[config.mk]
export PLATFORM = asap7
export DESIGN_NAME = bin_to_7seg_mux_flat
export DESIGN_NICKNAME = d
export VERILOG_FILES = /design/src/rtl/seg7_pkg.sv /design/src/rtl/bin_to_7seg_mux_if.sv /design/src/rtl/bin_to_bcd_seq.sv /design/src/rtl/bin_to_7seg_mux.sv /design/src/flat_wrapper.sv
export SDC_FILE = /design/constraint.sdc
export NUM_CORES = 1
export LEC_CHECK = 0
export ABC_CLOCK_PERIOD_IN_PS = 290
export BUFFER_PORTS_ARGS = -buffer_cell BUFx2_ASAP7_75t_R
export CAP_MARGIN = 30
export CORE_MARGIN = 1.2
export CORE_UTILIZATION = 43
export CORNER = BC
export CTS_BUF_LIST = BUFx2_ASAP7_75t_R BUFx4_ASAP7_75t_R BUFx8_ASAP7_75t_R
export CTS_CLUSTER_SIZE = 24
export DETAILED_ROUTE_END_ITERATION = 12
export SLEW_MARGIN = 20
export SYNTH_ARGS = -nofsm -noshare
export SYNTH_HDL_FRONTEND = slang
export SYNTH_HIERARCHICAL = 1
export SYNTH_MINIMUM_KEEP_SIZE = 0
export SYNTH_SLANG_ARGS = --single-unit
[constraint.sdc]
# times in ps, capacitances in fF
create_clock -name clk -period 290 [get_ports clk]
set_clock_uncertainty 5 [all_clocks]
set_input_delay 14.5 -clock clk [delete_from_list [all_inputs] [get_ports clk]]
set_output_delay 14.5 -clock clk [all_outputs]
set_load 0.5 [all_outputs]
[src/rtl/seg7_pkg.sv]
// Shared definitions for the multiplexed binary-to-7-segment display:
// active-low segment patterns, FSM state type and the nibble decoder.
package seg7_pkg;

    // Segment order is {G,F,E,D,C,B,A}; a 0 lights the segment.
    localparam logic [6:0] SEG_0     = 7'b1000000;
    localparam logic [6:0] SEG_1     = 7'b1111001;
    localparam logic [6:0] SEG_2     = 7'b0100100;
    localparam logic [6:0] SEG_3     = 7'b0110000;
    localparam logic [6:0] SEG_4     = 7'b0011001;
    localparam logic [6:0] SEG_5     = 7'b0010010;
    localparam logic [6:0] SEG_6     = 7'b0000010;
    localparam logic [6:0] SEG_7     = 7'b1111000;
    localparam logic [6:0] SEG_8     = 7'b0000000;
    localparam logic [6:0] SEG_9     = 7'b0010000;
    localparam logic [6:0] SEG_BLANK = 7'b1111111;
    localparam logic [6:0] SEG_DASH  = 7'b0111111;

    typedef enum logic [1:0] {
        IDLE,
        SHIFT,
        DONE
    } state_t;

    function automatic logic [6:0] nibble_to_seg(logic [3:0] nib);
        logic [6:0] seg;
        case (nib)
            4'd0:    seg = SEG_0;
            4'd1:    seg = SEG_1;
            4'd2:    seg = SEG_2;
            4'd3:    seg = SEG_3;
            4'd4:    seg = SEG_4;
            4'd5:    seg = SEG_5;
            4'd6:    seg = SEG_6;
            4'd7:    seg = SEG_7;
            4'd8:    seg = SEG_8;
            4'd9:    seg = SEG_9;
            default: seg = SEG_BLANK;
        endcase
        return seg;
    endfunction

    function automatic longint unsigned pow10(int n);
        longint unsigned r;
        r = 64'd1;
        for (int i = 0; i < n; i++) begin
            r = r * 64'd10;
        end
        return r;
    endfunction

endpackage

[src/rtl/bin_to_7seg_mux_if.sv]
// Valid/ready input channel carrying the binary value to be displayed.
interface bin_to_7seg_mux_if #(
    parameter int WIDTH = 8
);
    logic [WIDTH-1:0] bin_in;
    logic             bin_valid;
    logic             bin_ready;

    modport master (output bin_in, output bin_valid, input bin_ready);
    modport slave  (input bin_in, input bin_valid, output bin_ready);
endinterface

[src/rtl/bin_to_bcd_seq.sv]
// Sequential double-dabble converter: accepts one value per handshake,
// produces NDIGITS BCD digits after WIDTH shift cycles plus one DONE cycle.
module bin_to_bcd_seq
    import seg7_pkg::*;
#(
    parameter int WIDTH   = 8,
    parameter int NDIGITS = 3
) (
    input  logic                 clk,
    input  logic                 rst,
    bin_to_7seg_mux_if.slave     bus,
    output logic [4*NDIGITS-1:0] bcd_out,
    output logic                 conv_done,
    output logic                 load,
    output logic [4*NDIGITS-1:0] result,
    output logic                 result_ovf
);
    localparam int BW = 4 * NDIGITS;
    localparam int CW = $clog2(WIDTH + 1);
    localparam longint unsigned MAX_VAL = pow10(NDIGITS) - 64'd1;

    state_t            state_reg;
    logic [WIDTH-1:0]  bin_reg;
    logic [BW-1:0]     bcd_reg;
    logic [CW-1:0]     cnt_reg;
    logic              ovf_reg;

    logic [BW-1:0]       bcd_adj;
    logic [BW+WIDTH-1:0] shift_next;

    genvar gi;
    generate
        for (gi = 0; gi < NDIGITS; gi++) begin : g_adj
            assign bcd_adj[gi*4 +: 4] = (bcd_reg[gi*4 +: 4] >= 4'd5) ?
                                        bcd_reg[gi*4 +: 4] + 4'd3 :
                                        bcd_reg[gi*4 +: 4];
        end
    endgenerate

    // Bits leaving the top of the BCD field are dropped; overflow flags that case.
    assign shift_next    = {bcd_adj, bin_reg} << 1;
    assign bus.bin_ready = (state_reg == IDLE);
    assign load          = (state_reg == DONE);
    assign result        = bcd_reg;
    assign result_ovf    = ovf_reg;

    always_ff @(posedge clk) begin
        if (rst) begin
            state_reg <= IDLE;
            bin_reg   <= '0;
            bcd_reg   <= '0;
            cnt_reg   <= '0;
            ovf_reg   <= 1'b0;
            bcd_out   <= '0;
            conv_done <= 1'b0;
        end else begin
            conv_done <= 1'b0;
            case (state_reg)
                IDLE: begin
                    if (bus.bin_valid) begin
                        bin_reg   <= bus.bin_in;
                        bcd_reg   <= '0;
                        cnt_reg   <= '0;
                        ovf_reg   <= (64'(bus.bin_in) > MAX_VAL);
                        state_reg <= SHIFT;
                    end
                end
                SHIFT: begin
                    {bcd_reg, bin_reg} <= shift_next;
                    cnt_reg            <= cnt_reg + 1'b1;
                    if (cnt_reg == CW'(WIDTH - 1)) begin
                        state_reg <= DONE;
                    end
                end
                DONE: begin
                    bcd_out   <= bcd_reg;
                    conv_done <= 1'b1;
                    state_reg <= IDLE;
                end
                default: state_reg <= IDLE;
            endcase
        end
    end

endmodule

[src/rtl/bin_to_7seg_mux.sv]
// Binary value to time-multiplexed NDIGITS 7-segment display with
// leading-zero blanking and overflow dashes.
module bin_to_7seg_mux
    import seg7_pkg::*;
#(
    parameter int WIDTH    = 8,
    parameter int NDIGITS  = 3,
    parameter int SCAN_DIV = 50000,
    parameter int LZB      = 1
) (
    input  logic                 clk,
    input  logic                 rst,
    bin_to_7seg_mux_if.slave     bus,
    output logic [4*NDIGITS-1:0] bcd_out,
    output logic                 conv_done,
    output logic [6:0]           seg_out,
    output logic [NDIGITS-1:0]   an_out
);
    localparam int BW = 4 * NDIGITS;
    localparam int PW = (SCAN_DIV > 1) ? $clog2(SCAN_DIV) : 1;
    localparam int IW = (NDIGITS > 1) ? $clog2(NDIGITS) : 1;

    logic          load;
    logic [BW-1:0] result;
    logic          result_ovf;

    bin_to_bcd_seq #(
        .WIDTH   (WIDTH),
        .NDIGITS (NDIGITS)
    ) u_conv (
        .clk        (clk),
        .rst        (rst),
        .bus        (bus),
        .bcd_out    (bcd_out),
        .conv_done  (conv_done),
        .load       (load),
        .result     (result),
        .result_ovf (result_ovf)
    );

    logic [BW-1:0] disp_bcd_reg;
    logic          disp_ovf_reg;
    logic          disp_valid_reg;
    logic [PW-1:0] pre_reg;
    logic [IW-1:0] idx_reg;

    logic [NDIGITS-1:0] nz_above;
    logic [6:0]         digit_seg [NDIGITS];

    genvar gi;
    generate
        for (gi = 0; gi < NDIGITS; gi++) begin : g_digit
            // Nonzero anywhere from this digit upward keeps it lit.
            assign nz_above[gi] = |disp_bcd_reg[BW-1:gi*4];
            assign digit_seg[gi] =
                !disp_valid_reg                             ? SEG_BLANK :
                disp_ovf_reg                                ? SEG_DASH  :
                ((LZB != 0) && (gi > 0) && !nz_above[gi])   ? SEG_BLANK :
                nibble_to_seg(disp_bcd_reg[gi*4 +: 4]);
        end
    endgenerate

    always_ff @(posedge clk) begin
        if (rst) begin
            pre_reg        <= '0;
            idx_reg        <= '0;
            disp_bcd_reg   <= '0;
            disp_ovf_reg   <= 1'b0;
            disp_valid_reg <= 1'b0;
            seg_out        <= SEG_BLANK;
            an_out         <= '1;
        end else begin
            if (pre_reg == PW'(SCAN_DIV - 1)) begin
                pre_reg <= '0;
                idx_reg <= (idx_reg == IW'(NDIGITS - 1)) ? '0 : idx_reg + 1'b1;
            end else begin
                pre_reg <= pre_reg + 1'b1;
            end

            if (load) begin
                disp_bcd_reg   <= result;
                disp_ovf_reg   <= result_ovf;
                disp_valid_reg <= 1'b1;
            end

            seg_out <= digit_seg[idx_reg];
            an_out  <= ~(NDIGITS'(1) << idx_reg);
        end
    end

endmodule

[src/flat_wrapper.sv]
// flat-port wrapper written by rule: the top's interface ports become plain ports
module bin_to_7seg_mux_flat import seg7_pkg::*;
#(
    parameter int WIDTH    = 8,
    parameter int NDIGITS  = 3,
    parameter int SCAN_DIV = 50000,
    parameter int LZB      = 1
)
  (clk, rst, bcd_out, conv_done, seg_out, an_out, bus_bin_in, bus_bin_valid, bus_bin_ready);
  bin_to_7seg_mux_if #(.WIDTH(WIDTH)) bus_i ();
  input  logic clk;
  input  logic rst;
  output logic [4*NDIGITS-1:0] bcd_out;
  output logic conv_done;
  output logic [6:0] seg_out;
  output logic [NDIGITS-1:0] an_out;
  input wire logic [$bits(bus_i.bin_in)-1:0] bus_bin_in;
  input wire logic [$bits(bus_i.bin_valid)-1:0] bus_bin_valid;
  output wire logic [$bits(bus_i.bin_ready)-1:0] bus_bin_ready;
  assign bus_i.bin_in = bus_bin_in;
  assign bus_i.bin_valid = bus_bin_valid;
  assign bus_bin_ready = bus_i.bin_ready;
  bin_to_7seg_mux #(.WIDTH(WIDTH), .NDIGITS(NDIGITS), .SCAN_DIV(SCAN_DIV), .LZB(LZB)) u_core (.clk(clk), .rst(rst), .bus(bus_i), .bcd_out(bcd_out), .conv_done(conv_done), .seg_out(seg_out), .an_out(an_out));
endmodule
[asap7_excerpts/config.mk]
# Excerpt of asap7/config.mk
# A value set with ?= is a default, which the design's own settings replace.
export DONT_USE_CELLS          = *x1p*_ASAP7* *xp*_ASAP7*
export DONT_USE_CELLS          += SDF* ICG*
export IO_PLACER_H             ?= M4
export IO_PLACER_V             ?= M5
export MIN_ROUTING_LAYER       ?= M2
export MIN_CLK_ROUTING_LAYER   ?= M4
export MAX_ROUTING_LAYER       ?= M7
[asap7_excerpts/tech.lef]
# Excerpt of asap7/lef/asap7_tech_1x_201209.lef
LAYER M2
  TYPE ROUTING ;
  DIRECTION HORIZONTAL ;
  WIDTH 0.018 ;
  PITCH 0.045 0.036 ;
END M2
LAYER M3
  TYPE ROUTING ;
  DIRECTION VERTICAL ;
  PITCH 0.036 ;
  WIDTH 0.018 ;
END M3
LAYER M4
  TYPE ROUTING ;
  DIRECTION HORIZONTAL ;
  PITCH 0.048 ;
  WIDTH 0.024 ;
END M4
LAYER M5
  TYPE ROUTING ;
  DIRECTION VERTICAL ;
  PITCH 0.048 ;
  WIDTH 0.024 ;
END M5
LAYER M6
  TYPE ROUTING ;
  DIRECTION HORIZONTAL ;
  PITCH 0.064 ;
  WIDTH 0.032 ;
END M6
LAYER M7
  TYPE ROUTING ;
  DIRECTION VERTICAL ;
  PITCH 0.064 ;
  WIDTH 0.032 ;
  TYPE ROUTING ;
  DIRECTION VERTICAL ;
END M7
# Excerpt of asap7/lef/asap7sc7p5t_28_R_1x_220121a.lef
SITE asap7sc7p5t
  CLASS CORE ;
  SIZE 0.054 BY 0.270 ;
END asap7sc7p5t
[asap7_excerpts/setRC.tcl]
# Excerpt of asap7/setRC.tcl
# Resistance in kohm and capacitance in fF, per um of wire. Final timing uses extracted values instead.
set_layer_rc -layer M2 -resistance 4.62311E-02 -capacitance 1.84542E-01
set_layer_rc -layer M3 -resistance 3.63251E-02 -capacitance 1.53955E-01
set_layer_rc -layer M4 -resistance 2.03083E-02 -capacitance 1.89434E-01
set_layer_rc -layer M5 -resistance 1.93005E-02 -capacitance 1.71593E-01
set_layer_rc -layer M6 -resistance 1.18619E-02 -capacitance 1.76146E-01
set_layer_rc -layer M7 -resistance 1.25311E-02 -capacitance 1.47030E-01
set_wire_rc -signal -resistance 3.23151E-02 -capacitance 1.73323E-01
set_wire_rc -clock -resistance 5.13971E-02 -capacitance 1.44549E-01
[asap7_excerpts/cells.lib]
/* An excerpt, not the whole library; the values are those that the flow read. It holds, for a
   selection of cell families, the type with the most instances after synthesis (run 1). It also
   covers part of the worst setup path after synthesis (run 1). Some of that path's arcs have their
   delay table, in full. Units and nominal conditions, the same in each file, are given once. Other
   cells, attributes and tables are omitted. */
/* asap7/lib/NLDM/asap7sc7p5t_AO_RVT_FF_nldm_211120.lib.gz */
library (asap7sc7p5t_AO_RVT_FF_nldm_211120) {
  delay_model : table_lookup;
  capacitive_load_unit (1,ff);
  leakage_power_unit : "1pW";
  time_unit : "1ps";
  voltage_unit : "1V";
  nom_temperature : 0;
  nom_voltage : 0.77;
  operating_conditions (PVT_0P77V_0C) {
    process : 1;
    temperature : 0;
    voltage : 0.77;
  }
  cell (AO21x1_ASAP7_75t_R) {
    area : 0.08748;
    leakage_power () {
      value : 82.0151;
    }
    pin (Y) {
      direction : output;
      function : "(A1 * A2) + (B)";
    }
    pin (A1) {
      direction : input;
      capacitance : 0.620008;
    }
    pin (A2) {
      direction : input;
      capacitance : 0.634173;
    }
    pin (B) {
      direction : input;
      capacitance : 0.634463;
    }
  }
}
/* asap7/lib/NLDM/asap7sc7p5t_INVBUF_RVT_FF_nldm_220122.lib.gz */
library (asap7sc7p5t_INVBUF_RVT_FF_nldm_211120) {
  cell (INVx1_ASAP7_75t_R) {
    area : 0.04374;
    leakage_power () {
      value : 32.6162;
    }
    pin (Y) {
      direction : output;
      function : "!A";
    }
    pin (A) {
      direction : input;
      capacitance : 0.683716;
    }
  }
}
/* asap7/lib/NLDM/asap7sc7p5t_SIMPLE_RVT_FF_nldm_211120.lib.gz */
library (asap7sc7p5t_SIMPLE_RVT_FF_nldm_250407) {
  lu_table_template (delay_template_7x7) {
    variable_1 : input_net_transition;
    variable_2 : total_output_net_capacitance;
  }
  cell (AND3x1_ASAP7_75t_R) {
    area : 0.08748;
    pin (Y) {
      direction : output;
      function : "(A * B * C)";
      timing () {
        related_pin : "C";
        timing_sense : positive_unate;
        timing_type : combinational;
        cell_fall (delay_template_7x7) {
          index_1 ("5, 10, 20, 40, 80, 160, 320");
          index_2 ("0.72, 1.44, 2.88, 5.76, 11.52, 23.04, 46.08");
          values ( \
            "11.4215, 13.3751, 16.9057, 23.6723, 37.0274, 63.6743, 116.904", \
            "13.1027, 15.0537, 18.5917, 25.3606, 38.7264, 65.3638, 118.613", \
            "15.9746, 17.9579, 21.5274, 28.2997, 41.6746, 68.3109, 121.508", \
            "20.0091, 22.0642, 25.6933, 32.5355, 45.9396, 72.5796, 125.792", \
            "25.5281, 27.711, 31.4229, 38.2771, 51.6962, 78.3985, 131.616", \
            "33.1798, 35.5966, 39.5165, 46.4319, 59.8208, 86.5019, 139.816", \
            "44.1841, 46.9954, 51.2825, 58.402, 71.8316, 98.5371, 151.861" \
          );
        }
      }
    }
    pin (A) {
      direction : input;
      capacitance : 0.653322;
    }
    pin (B) {
      direction : input;
      capacitance : 0.612447;
    }
    pin (C) {
      direction : input;
      capacitance : 0.645417;
    }
  }
  cell (NAND2x1_ASAP7_75t_R) {
    area : 0.08748;
    cell_leakage_power : 73.0228;
    leakage_power () {
      value : 73.0228;
    }
    pin (Y) {
      direction : output;
      function : "(!A) + (!B)";
      timing () {
        related_pin : "B";
        timing_sense : negative_unate;
        timing_type : combinational;
        cell_rise (delay_template_7x7) {
          index_1 ("5, 10, 20, 40, 80, 160, 320");
          index_2 ("0.72, 1.44, 2.88, 5.76, 11.52, 23.04, 46.08");
          values ( \
            "6.22961, 8.31209, 12.2772, 19.9626, 35.14, 65.3641, 125.764", \
            "7.80387, 9.91639, 13.8902, 21.6295, 36.8554, 67.1283, 127.512", \
            "10.0462, 12.84, 17.2648, 25.0184, 40.2995, 70.6058, 131.058", \
            "13.3297, 16.99, 22.7989, 31.8865, 47.2529, 77.6117, 138.115", \
            "18.2496, 23.0692, 30.6842, 42.7136, 61.0688, 91.7357, 152.261", \
            "25.8527, 32.0535, 42.1948, 58.0262, 82.2779, 119.461, 180.477", \
            "38.1517, 46.3585, 59.5284, 80.5217, 112.785, 161.697, 236.168" \
          );
        }
      }
    }
    pin (A) {
      direction : input;
      capacitance : 1.07898;
    }
    pin (B) {
      direction : input;
      capacitance : 1.08055;
    }
  }
}
/* asap7/lib/NLDM/asap7sc7p5t_SEQ_RVT_FF_nldm_220123.lib */
library (asap7sc7p5t_SEQ_RVT_FF_nldm_220123) {
  lu_table_template (delay_template_7x7) {
    variable_1 : input_net_transition;
    variable_2 : total_output_net_capacitance;
  }
  cell (DFFHQNx1_ASAP7_75t_R) {
    area : 0.2916;
    leakage_power () {
      value : 150.698;
    }
    pin (QN) {
      direction : output;
      function : "IQN";
      timing () {
        related_pin : "CLK";
        timing_sense : non_unate;
        timing_type : rising_edge;
        cell_rise (delay_template_7x7) {
          index_1 ("5, 10, 20, 40, 80, 160, 320");
          index_2 ("0.72, 1.44, 2.88, 5.76, 11.52, 23.04, 46.08");
          values ( \
            "33.7549, 37.0862, 42.5329, 51.6495, 67.6078, 98.0141, 158.312", \
            "35.3278, 38.6193, 44.0722, 53.2093, 69.1807, 99.5755, 159.863", \
            "37.8917, 41.225, 46.6707, 55.7888, 71.7458, 102.15, 162.447", \
            "41.5975, 44.9369, 50.3807, 59.4977, 75.4545, 105.863, 166.15", \
            "46.4214, 49.7606, 55.2055, 64.3239, 80.2705, 110.691, 170.977", \
            "52.6827, 56.0193, 61.4665, 70.5944, 86.5556, 116.977, 177.287", \
            "60.1412, 63.481, 68.9239, 78.0464, 94.0076, 124.42, 184.711" \
          );
        }
      }
    }
    pin (CLK) {
      direction : input;
      capacitance : 0.52201;
    }
    pin (D) {
      direction : input;
      capacitance : 0.62135;
    }
    ff (IQN,IQNN) {
      clocked_on : "CLK";
      next_state : "!D";
    }
  }
}
# Cells and area after synthesis (run 1), for the excerpt's cell types
synth_cells_by_type:
  columns: ["cell_type", "n", "total_area_um2"]
  rows:
  - ["DFFHQNx1", 102, 29.743]
  - ["INVx1", 65, 2.843]
  - ["AO21x1", 46, 4.024]
  - ["NAND2x1", 41, 3.587]
  - ["AND3x1", 20, 1.750]
  - ["types not in the excerpt (38)", 239, 25.340]
  - ["all cells", 513, 67.287]

# Slew, load and delay along the worst setup path after synthesis (run 1)
# OpenSTA, ideal clock, no wires.
synth_launch:
  kind: "register to register"
  launch_clk_at_ps: 0.0
synth_path_arcs:
  columns: ["cell_type", "pins", "edge_in_out", "in_slew_ps", "fanout", "output_load_fF", "cell_delay_ps"]
  rows:
  - ["DFFHQNx1", "CLK -> QN", "rise -> rise", 0.0, 1, 0.69, 32.1]
  - ["BUFx3", "A -> Y", "rise -> rise", 12.4, 10, 9.29, 21.6]
  - ["INVx2", "A -> Y", "rise -> fall", 21.6, 4, 3.02, 10.3]
  - ["NAND2x1", "B -> Y", "fall -> rise", 12.5, 2, 1.26, 10.1]
  - ["INVx1", "A -> Y", "rise -> fall", 13.2, 8, 5.57, 18.6]
  - ["BUFx6f", "A -> Y", "fall -> fall", 29.2, 10, 8.08, 21.3]
  - ["OR2x2", "A -> Y", "fall -> fall", 11.0, 1, 0.63, 16.6]
  - ["AO21x1", "A2 -> Y", "fall -> fall", 6.1, 6, 4.92, 24.7]
  - ["AND2x2", "A -> Y", "fall -> fall", 26.9, 3, 2.83, 23.8]
  - ["AND3x1", "C -> Y", "fall -> fall", 11.0, 2, 1.28, 14.9]
  - ["OR4x1", "D -> Y", "fall -> fall", 8.9, 1, 0.62, 25.7]
synth_capture:
  arrival_ps: 219.6
  required_ps: 274.7
  slack_ps: 55.1

==> flow_summary.toml, run 1 <==
[timing]
hold_viol = 0
rsz0062_at_grt = "no"
drv_slew = 0
setup_tns_ps = 0
tightest_slew_ps = 106.0
fin_crit_ps = 263.4
finalCritPeriodShare_pct = 90.82
fmax_mhz = 3797
worst_slack_ps = 26.63
setup_viol = 0
max-slew-margin-rel_pct = 66.88

[routing]
post_drt_wl_per_cell_microns = 1.731
dr.first_iter.drc_count = 114
first_pass_iters = 4
drt_wl_total_microns = 1141
drcViolationCount = 0
avgViaCountPerCell = 6.716
antenna_left = 0
vias = 4426

[global_routing]
grt_use_m2_pct = 13.24
overflow = 0
grt_max_degree = 27
first_global_vias = 4186
m4_usage_pct = 2.569
grt_usage_pct = 6.429
use_m3_pct = 13.58
grt_pass1_wl_microns = 1897
grt-busiest-layer = "M3"

[pwr]
power_w = 0.0008650
p_per_area_nw_per_um2 = 11680
p_sw_w = 0.0002046
leakagePower_nw = 48.89
internal_power_w = 0.0006603
p_seq_share_pct = 62.3
vdd_drop_max_v = 0.003428
combPwrFrac_pct = 6.3
clkPwrFrac_pct = 31.4
netSwitchingFraction_pct = 23.65

[worst_hold_path]
hp-start = "rst"
holdPathEnd = "u_core/u_conv/state_reg[0]$_SDFFE_PP0P_"
whs_path_depth = 3
hold_class = "primary input to register"

[job]
max_cap_violations = 0

[setup_path]
r2r_setup_slack_ps = 27
worstSetupEndpointType = "register"
rr_worst_depth = 10
cp_max_fo = 26
required_ps = 324
crit_type = "register to register"
worstPathArrival_ps = 298
start_kind = "register"
reg2reg_from = "u_core/u_conv/state_reg[1]$_SDFFE_PP0P_"

[finish]
area_growth_pct = 10.03
antenna_cells = 0
final.fill_count = 807
final_area_sq_um = 74.04
final_nets = 576
drive_gt1_share_pct = 32.69
multi_input_area_sq_um = 31.62
regArea_sq_um = 29.74

[floorplan]
io_pins = 35
die_h_microns = 14.91
dieWidth_microns = 14.91
rows = 45
dieArea_sq_um = 222.3
coreArea_sq_um = 150.9
start_util_pct = 44.59

[clock_tree]
cts_root_buffer = "BUFx4"
cts_sinks = 102
cts_buffer_depth = 2
cts_tree = "done"
worstSkewPairLatency_ps = 49
cts.repair.resized = 0
numCtsBuffers = 9
htree_levels = 3
cts_setup_buffers = 0
path_clk_slew_ps = 20

[placement]
portBuffers = 34
place_area_sq_um = 70.48
dp_hpwl_microns = 826.2
place_congestion = 0.5341
dp_slack_ps = 25.52

[synth]
synth.net_count = 524
yosysWarnings = 34
yosysSeqAreaShare_pct = 44.20
ys_types = 43
syn-instance-count = 513
yosys_register_bits = 102
syn-mean-instance-area_sq_um = 0.1312
netlist_area_sq_um = 67.29

[run_status]
status = "completed"
critical path: stages, from the launching register on:
cell      delay [ps]
DFFHQNx1          44
INVx2             19
NAND2x1           33
INVx1             14
BUFx6f            23
OR2x2             20
AO21x1            29
INVx2             17
AND2x2            19
OAI21x1           10
NAND2x1           13
cells in the final DEF (no fill, tap or decap), types with 2 or more instances in the layout:
cell and instances:
DFFHQNx1 102, INVx1 65, BUFx2 64, AO21x1 46
NAND2x1 41, AND2x2 24, OA211x2 22, AOI21x1 20
AND3x1 20, OR3x1 19, AO32x1 17, OR2x2 16
OA21x2 16, OR4x1 13, NOR2x1 11, INVx2 10
BUFx4 9, OAI21x1 6, AOI221x1 6, AND4x1 5
AO221x1 4, XNOR2x2 3, INVx4 2, OA22x2 2
AOI22x1 2, OR2x4 2, XOR2x2 2, BUFx6f 2
BUFx3 2
final cells by class:
type                            count  share of cell area, %
Multi-Input combinational cell    309                  42.71
Timing Repair Buffer               67                  6.833
Clock inverter                      4                 0.3742
Sequential cell                   102                  40.17
Clock buffer                       11                  1.575
Tie cell                            1                0.05908
Inverter                           75                  4.726
Tap cell                           90                  3.545
kinds of logic after synthesis:
| group | Yosys count | synth area share, % |
|---|---|---|
| AND/OR/NAND/NOR | 160 | 21.84 |
| other | 1 | 0.06501 |
| flip-flops | 102 | 44.20 |
| buffers and inverters | 101 | 8.732 |
| XOR/XNOR | 6 | 1.452 |
| AO/OA/AOI/OAI | 143 | 23.71 |
metrics by stage:
stage	hold WS, ps	utilization, %	cells
6_report	3.843	49.06	659
5_1_grt	1.506	49.06	659
4_1_cts	1.334	49.06	659
3_5_place_dp	31.73	46.71	615
3_3_place_gp	31.44	46.71	615
2_1_floorplan	17.44	-	513
synthesized netlist by cell type (all sizes together):
cell type  count  area [sq um]
AND3          21         1.852
BUF           26         2.377
NAND3          1        0.1604
NAND2         42         3.732
AOI211         1        0.1750
INV           75         3.499
OA22           2        0.2916
AND4           6        0.6269
DFFHQN       102         29.74
OA21          16         1.633
NOR2          12         1.108
AO221          4        0.5832
AO21          46         4.024
XOR2           2        0.3208
OAI22          1        0.1458
OAI21          6        0.6998
OR2           18         1.633
AND2          25         2.245
XNOR2          4        0.6561
TIELO          1       0.04374
AND5           1        0.1166
OR3           21         1.895
AOI21         20         2.333
AOI22          2        0.2916
AOI221         6         1.225
AO32          17         1.983
OA211         22         2.566
OR4           13         1.327
power by group through the flow:
stage	Clock (W)	Sequential [W]	Combinational [W]
floorplan	0	0.000560	0.0000406
global placement	0	0.000561	0.0000441
detailed placement	0	0.000561	0.0000444
CTS	0.000280	0.000539	0.0000542
global route	0.000294	0.000539	0.0000571
finish	0.000272	0.000539	0.0000542
how the worst max path moves through the flow:
stage | startpoint | to | cells after the start
floorplan | u_core/u_conv/state_reg[1]$_SDFFE_PP0P_ | register | 10
global placement | u_core/u_conv/state_reg[1]$_SDFFE_PP0P_ | register | 9
detailed placement | u_core/u_conv/state_reg[1]$_SDFFE_PP0P_ | register | 9
CTS | u_core/u_conv/state_reg[1]$_SDFFE_PP0P_ | register | 10
global route | u_core/u_conv/state_reg[1]$_SDFFE_PP0P_ | register | 10
finish | u_core/u_conv/state_reg[1]$_SDFFE_PP0P_ | register | 10
per-layer routing:
layer  wire, microns  up-vias  part of all wire (%)
M3               597      171                    52
M1                 -     1850                     -
M5                24        0                   2.1
M6                 0        0                     0
M2               452     2378                    40
M4                67       27                   5.9
M7                 0        -                     0
what timing repair did:
item,CTS,global route
endpoints found under the hold margin,12,0
endpoints found under the setup margin,0,0
hold buffers,29,0
Note: power is estimated with default switching activity, not from simulation.
==> inputs of run 2 (changes only) <==
- CORE_UTILIZATION: 43 -> 61
- CTS_BUF_LIST: BUFx2_ASAP7_75t_R BUFx4_ASAP7_75t_R BUFx8_ASAP7_75t_R -> unset
- PLACE_DENSITY: unset -> 0.82
==> flow_summary.toml, run 2 (synthesis results as in run 1) <==
[run_status]
status = "completed"

[routing]
drcViolationCount = 0
drt_wl_total_microns = 1087
avgViaCountPerCell = 6.892
dr.first_iter.drc_count = 133
antenna_left = 0
vias = 4480
first_pass_iters = 4
post_drt_wl_per_cell_microns = 1.672

[clock_tree]
worstSkewPairLatency_ps = 51
cts_root_buffer = "BUFx2"
htree_levels = 3
cts_sinks = 102
cts_buffer_depth = 2
cts_setup_buffers = 0
path_clk_slew_ps = 34
cts.repair.resized = 0
numCtsBuffers = 9
hold_buffers = 30
cts_tree = "done"

[pwr]
internal_power_w = 0.0006711
p_sw_w = 0.0002129
p_seq_share_pct = 61.1
vdd_drop_max_v = 0.01103
clkPwrFrac_pct = 32.6
netSwitchingFraction_pct = 24.08
p_per_area_nw_per_um2 = 11950
combPwrFrac_pct = 6.3
leakagePower_nw = 49.17

[setup_path]
worstSetupEndpointType = "register"
start_kind = "register"
r2r_setup_slack_ps = 33
crit_type = "register to register"
crit_path_cell_trace = "INVx2 -> NAND2x1 -> INVx1 -> BUFx3 -> OR2x2 -> AO21x1 -> INVx2 -> AND2x2 -> INVx1 -> AO221x1"
critPathLaunch = "u_core/u_conv/state_reg[1]$_SDFFE_PP0P_"
required_ps = 327
worstPathArrival_ps = 294
rr_worst_depth = 10
cp_slowest_cell = "DFFHQNx1"
cp_max_fo = 24
critPathMaxStageDelay_ps = 45
reg2reg_from = "u_core/u_conv/state_reg[1]$_SDFFE_PP0P_"

[finish]
final.fill_count = 522
area_growth_pct = 9.945
final_nets = 580
final_cell_mix = "DFFHQNx1, BUFx2, INVx1, AO21x1, NAND2x1"
drive_gt1_share_pct = 33.28
finalNonFillerCells = 650
final_common_cell = "DFFHQNx1"
antenna_cells = 0

[timing]
rsz0062_at_grt = "no"
setup_tns_ps = 0
finalCritPeriodShare_pct = 88.73
worst_slack_ps = 32.68
hold_viol = 0
max-slew-margin-rel_pct = 67.21
fmax_mhz = 3886
setup_viol = 0
fin_crit_ps = 257.3
tightest_slew_ps = 104.9
drv_slew = 0

[floorplan]
dieWidth_microns = 12.90
coreArea_sq_um = 106.9
io_pins = 35
dieArea_sq_um = 166.5
die_h_microns = 12.90
rows = 38
start_util_pct = 62.93

[placement]
post-place-cells = 602
portBuffers = 34
dp_slack_ps = 36.27
place_congestion = 0.5463
dp_hpwl_microns = 773.9

[global_routing]
overflow = 0
grt_max_degree = 26
grt_pass1_wl_microns = 1793
first_global_vias = 4084
grt_usage_pct = 8.124

[worst_hold_path]
whs_path_depth = 3
hold_class = "primary input to register"
hp-start = "rst"

[job]
max_cap_violations = 0
## run 2: changes by cell type in the layout (fill, tap and decap cells not counted), sizes merged
cell / delta
BUF: +5
## run 2: worst min-delay path by stage
| stage | to | slack, ps |
|---|---|---|
| 2_1_floorplan | u_core/u_conv/bin_reg[2]$_SDFFE_PP0P_ | 17 |
| 3_3_place_gp | u_core/u_conv/bin_reg[5]$_SDFFE_PP0P_ | 31 |
| 3_5_place_dp | u_core/u_conv/bin_reg[5]$_SDFFE_PP0P_ | 32 |
| 4_1_cts | u_core/u_conv/cnt_reg[2]$_SDFFE_PP0P_ | 0.1 |
| 5_1_grt | u_core/u_conv/state_reg[0]$_SDFFE_PP0P_ | 0.9 |
| 6_report | u_core/u_conv/state_reg[0]$_SDFFE_PP0P_ | 3 |
## run 2: critical path: cells and delay by family, from the launching register on
family,cells,cell delay [ps]
flops,1,45
buf+inv,5,88
compound gates,2,47
simple gates,3,57
## run 2: layout make-up
class	count	area (sq um)	share of cell area (%)
multi-input cells	309	31.62	42.75
flip-flops and latches	102	29.74	40.20
repair buffers	71	5.249	7.095
inverters	75	3.499	4.730
well taps	76	2.216	2.996
clock buffers	12	1.283	1.734
clock inverters	4	0.3208	0.4336
tie cells	1	0.04374	0.05912
## run 2: metal layers
metal	track usage, %	share of wire (%)	wire (microns)	vias to the layer above
M6	0	0	0	0
M5	2.122	2.4	26	0
M2	17.18	39	421	2386
M3	17.28	52	561	206
M7	0	0	0	-
M1	-	-	-	1859
M4	2.922	7.2	78	29
## run 2: power groups by stage
stage,combinational (W),clock [W],sequential (W)
after floorplan,0.0000406,0,0.000560
after global placement,0.0000432,0,0.000561
after detailed placement,0.0000439,0,0.000561
after CTS,0.0000542,0.000290,0.000540
after global routing,0.0000577,0.000304,0.000541
final,0.0000553,0.000289,0.000540
## run 2: stage by stage
| step | utilization, % | cell area (sq um) | hold slack [ps] | total power (W) |
|---|---|---|---|---|
| 2_1_floorplan | - | 67.29 | 17.44 | 0.0006006 |
| 3_3_place_gp | 65.50 | 70.04 | 30.97 | 0.0006038 |
| 3_5_place_dp | 65.50 | 70.04 | 31.76 | 0.0006046 |
| 4_1_cts | 69.05 | 73.83 | 0.09905 | 0.0008843 |
| 5_1_grt | 69.18 | 73.98 | 0.8717 | 0.0009027 |
| 6_report | 69.18 | 73.98 | 2.607 | 0.0008841 |
==> inputs of run 3 (changes only) <==
- CELL_PAD_IN_SITES_DETAIL_PLACEMENT: unset -> 1
- CELL_PAD_IN_SITES_GLOBAL_PLACEMENT: unset -> 2
- CORE_UTILIZATION: 61 -> 41
- MAX_ROUTING_LAYER: unset -> M5
- PLACE_DENSITY: 0.82 -> unset
- PLACE_DENSITY_LB_ADDON: unset -> 0.1
==> flow_summary.toml, run 3 (synthesis results as in run 1) <==
[job]
max_cap_violations = 0

[placement]
place_congestion = 0.5690
place_area_sq_um = 70.71
dp_hpwl_microns = 917.5
post-place-cells = 619
dp_slack_ps = 47.35
portBuffers = 34

[timing]
setup_viol = 0
max-slew-margin-rel_pct = 67.46
rsz0062_at_grt = "no"
finalCritPeriodShare_pct = 82.36
fin_crit_ps = 238.8
hold_viol = 0
fmax_mhz = 4187
drv_slew = 0
setup_tns_ps = 0
worst_slack_ps = 51.15
tightest_slew_ps = 104.1

[global_routing]
m4_usage_pct = 2.430
grt_use_m2_pct = 14.69
grt-busiest-layer = "M2"
grt_pass1_wl_microns = 2033
grt_max_degree = 27
overflow = 0
first_global_vias = 4308
grt_usage_pct = 8.852
use_m3_pct = 13.97

[pwr]
leakagePower_nw = 49.57
power_w = 0.0009226
vdd_drop_max_v = 0.003241
p_per_area_nw_per_um2 = 12360

[finish]
area_growth_pct = 10.92
final_common_cell = "DFFHQNx1"
antenna_cells = 0
final_area_sq_um = 74.64
final_cell_mix = "DFFHQNx1, INVx1, BUFx2, AO21x1, NAND2x1"
final_nets = 577
drive_gt1_share_pct = 32.81
finalNonFillerCells = 662

[setup_path]
required_ps = 335
worstPathArrival_ps = 283
start_kind = "register"
worstSetupEndpointType = "register"
crit_type = "register to register"
cp_max_fo = 19
rr_worst_depth = 9

[floorplan]
dieArea_sq_um = 231.3
dieWidth_microns = 15.21
io_pins = 35
start_util_pct = 42.51
rows = 46
die_h_microns = 15.21
coreArea_sq_um = 158.3

[clock_tree]
cts_setup_buffers = 0
numCtsBuffers = 9
cts_root_buffer = "BUFx4"
cts_sinks = 102
path_clk_slew_ps = 22
htree_levels = 3
hold_buffers = 27
worstSkewPairLatency_ps = 50
cts.repair.resized = 0
cts_tree = "done"
cts_buffer_depth = 2

[worst_hold_path]
hold_class = "primary input to register"
whs_path_depth = 4

[routing]
post_drt_wl_per_cell_microns = 1.888
dr.first_iter.drc_count = 128
vias = 4402
antenna_left = 0
avgViaCountPerCell = 6.650
first_pass_iters = 4
drcViolationCount = 0
drt_wl_total_microns = 1250

[run_status]
status = "completed"
run 3: path summary, 6_finish.rpt:
path                                                start                                    end  slack, ps
hold / removal                              bus_bin_in[1]  u_core/u_conv/bin_reg[1]$_SDFFE_PP0P_          5
setup reg to reg  u_core/u_conv/state_reg[1]$_SDFFE_PP0P_                               register         51
hold reg to reg              u_core/pre_reg[3]$_SDFF_PP0_           u_core/pre_reg[3]$_SDFF_PP0_         41
setup / recovery  u_core/u_conv/state_reg[1]$_SDFFE_PP0P_                               register         51
run 3: routing by layer:
metal	vias up	wire (microns)
M7	-	0
M4	32	57
M5	0	34
M1	1851	-
M6	0	0
M2	2397	528
M3	122	629
run 3: power breakdown:
part	switching [W]	internal (W)	leakage (nW)
clock network	0.000174	0.000156	1.55
logic	0.0000286	0.0000258	31.8
registers	0.00000572	0.000533	16.3
total	0.000208	0.000715	49.6
run 3: final cells by class:
cell class / count / area [sq um]
clock inverter: 2 / 0.1458
tie: 1 / 0.04374
multi-input combinational: 309 / 31.62
inverter: 75 / 3.499
sequential: 102 / 29.74
clock buffer: 13 / 1.735
fill: 1032 / 83.65
tap: 92 / 2.683
timing repair buffer: 68 / 5.161
run 3: worst max-delay path: stages (launching register included):
cell and delay [ps]:
DFFHQNx1 44, INVx2 8, NAND2x1 10, INVx1 24, BUFx6f 26, OR2x2 20, AO21x1 28, AND2x2 25
AND3x1 15, OR4x1 27
run 3: through the flow:
stage | hold slack, ps | utilization, %
after floorplan | 17.44 | -
after global placement | 31.27 | 44.68
after detailed placement | 31.85 | 44.68
after CTS | 0.4525 | 47.11
after global routing | 1.626 | 47.15
final | 4.747 | 47.15
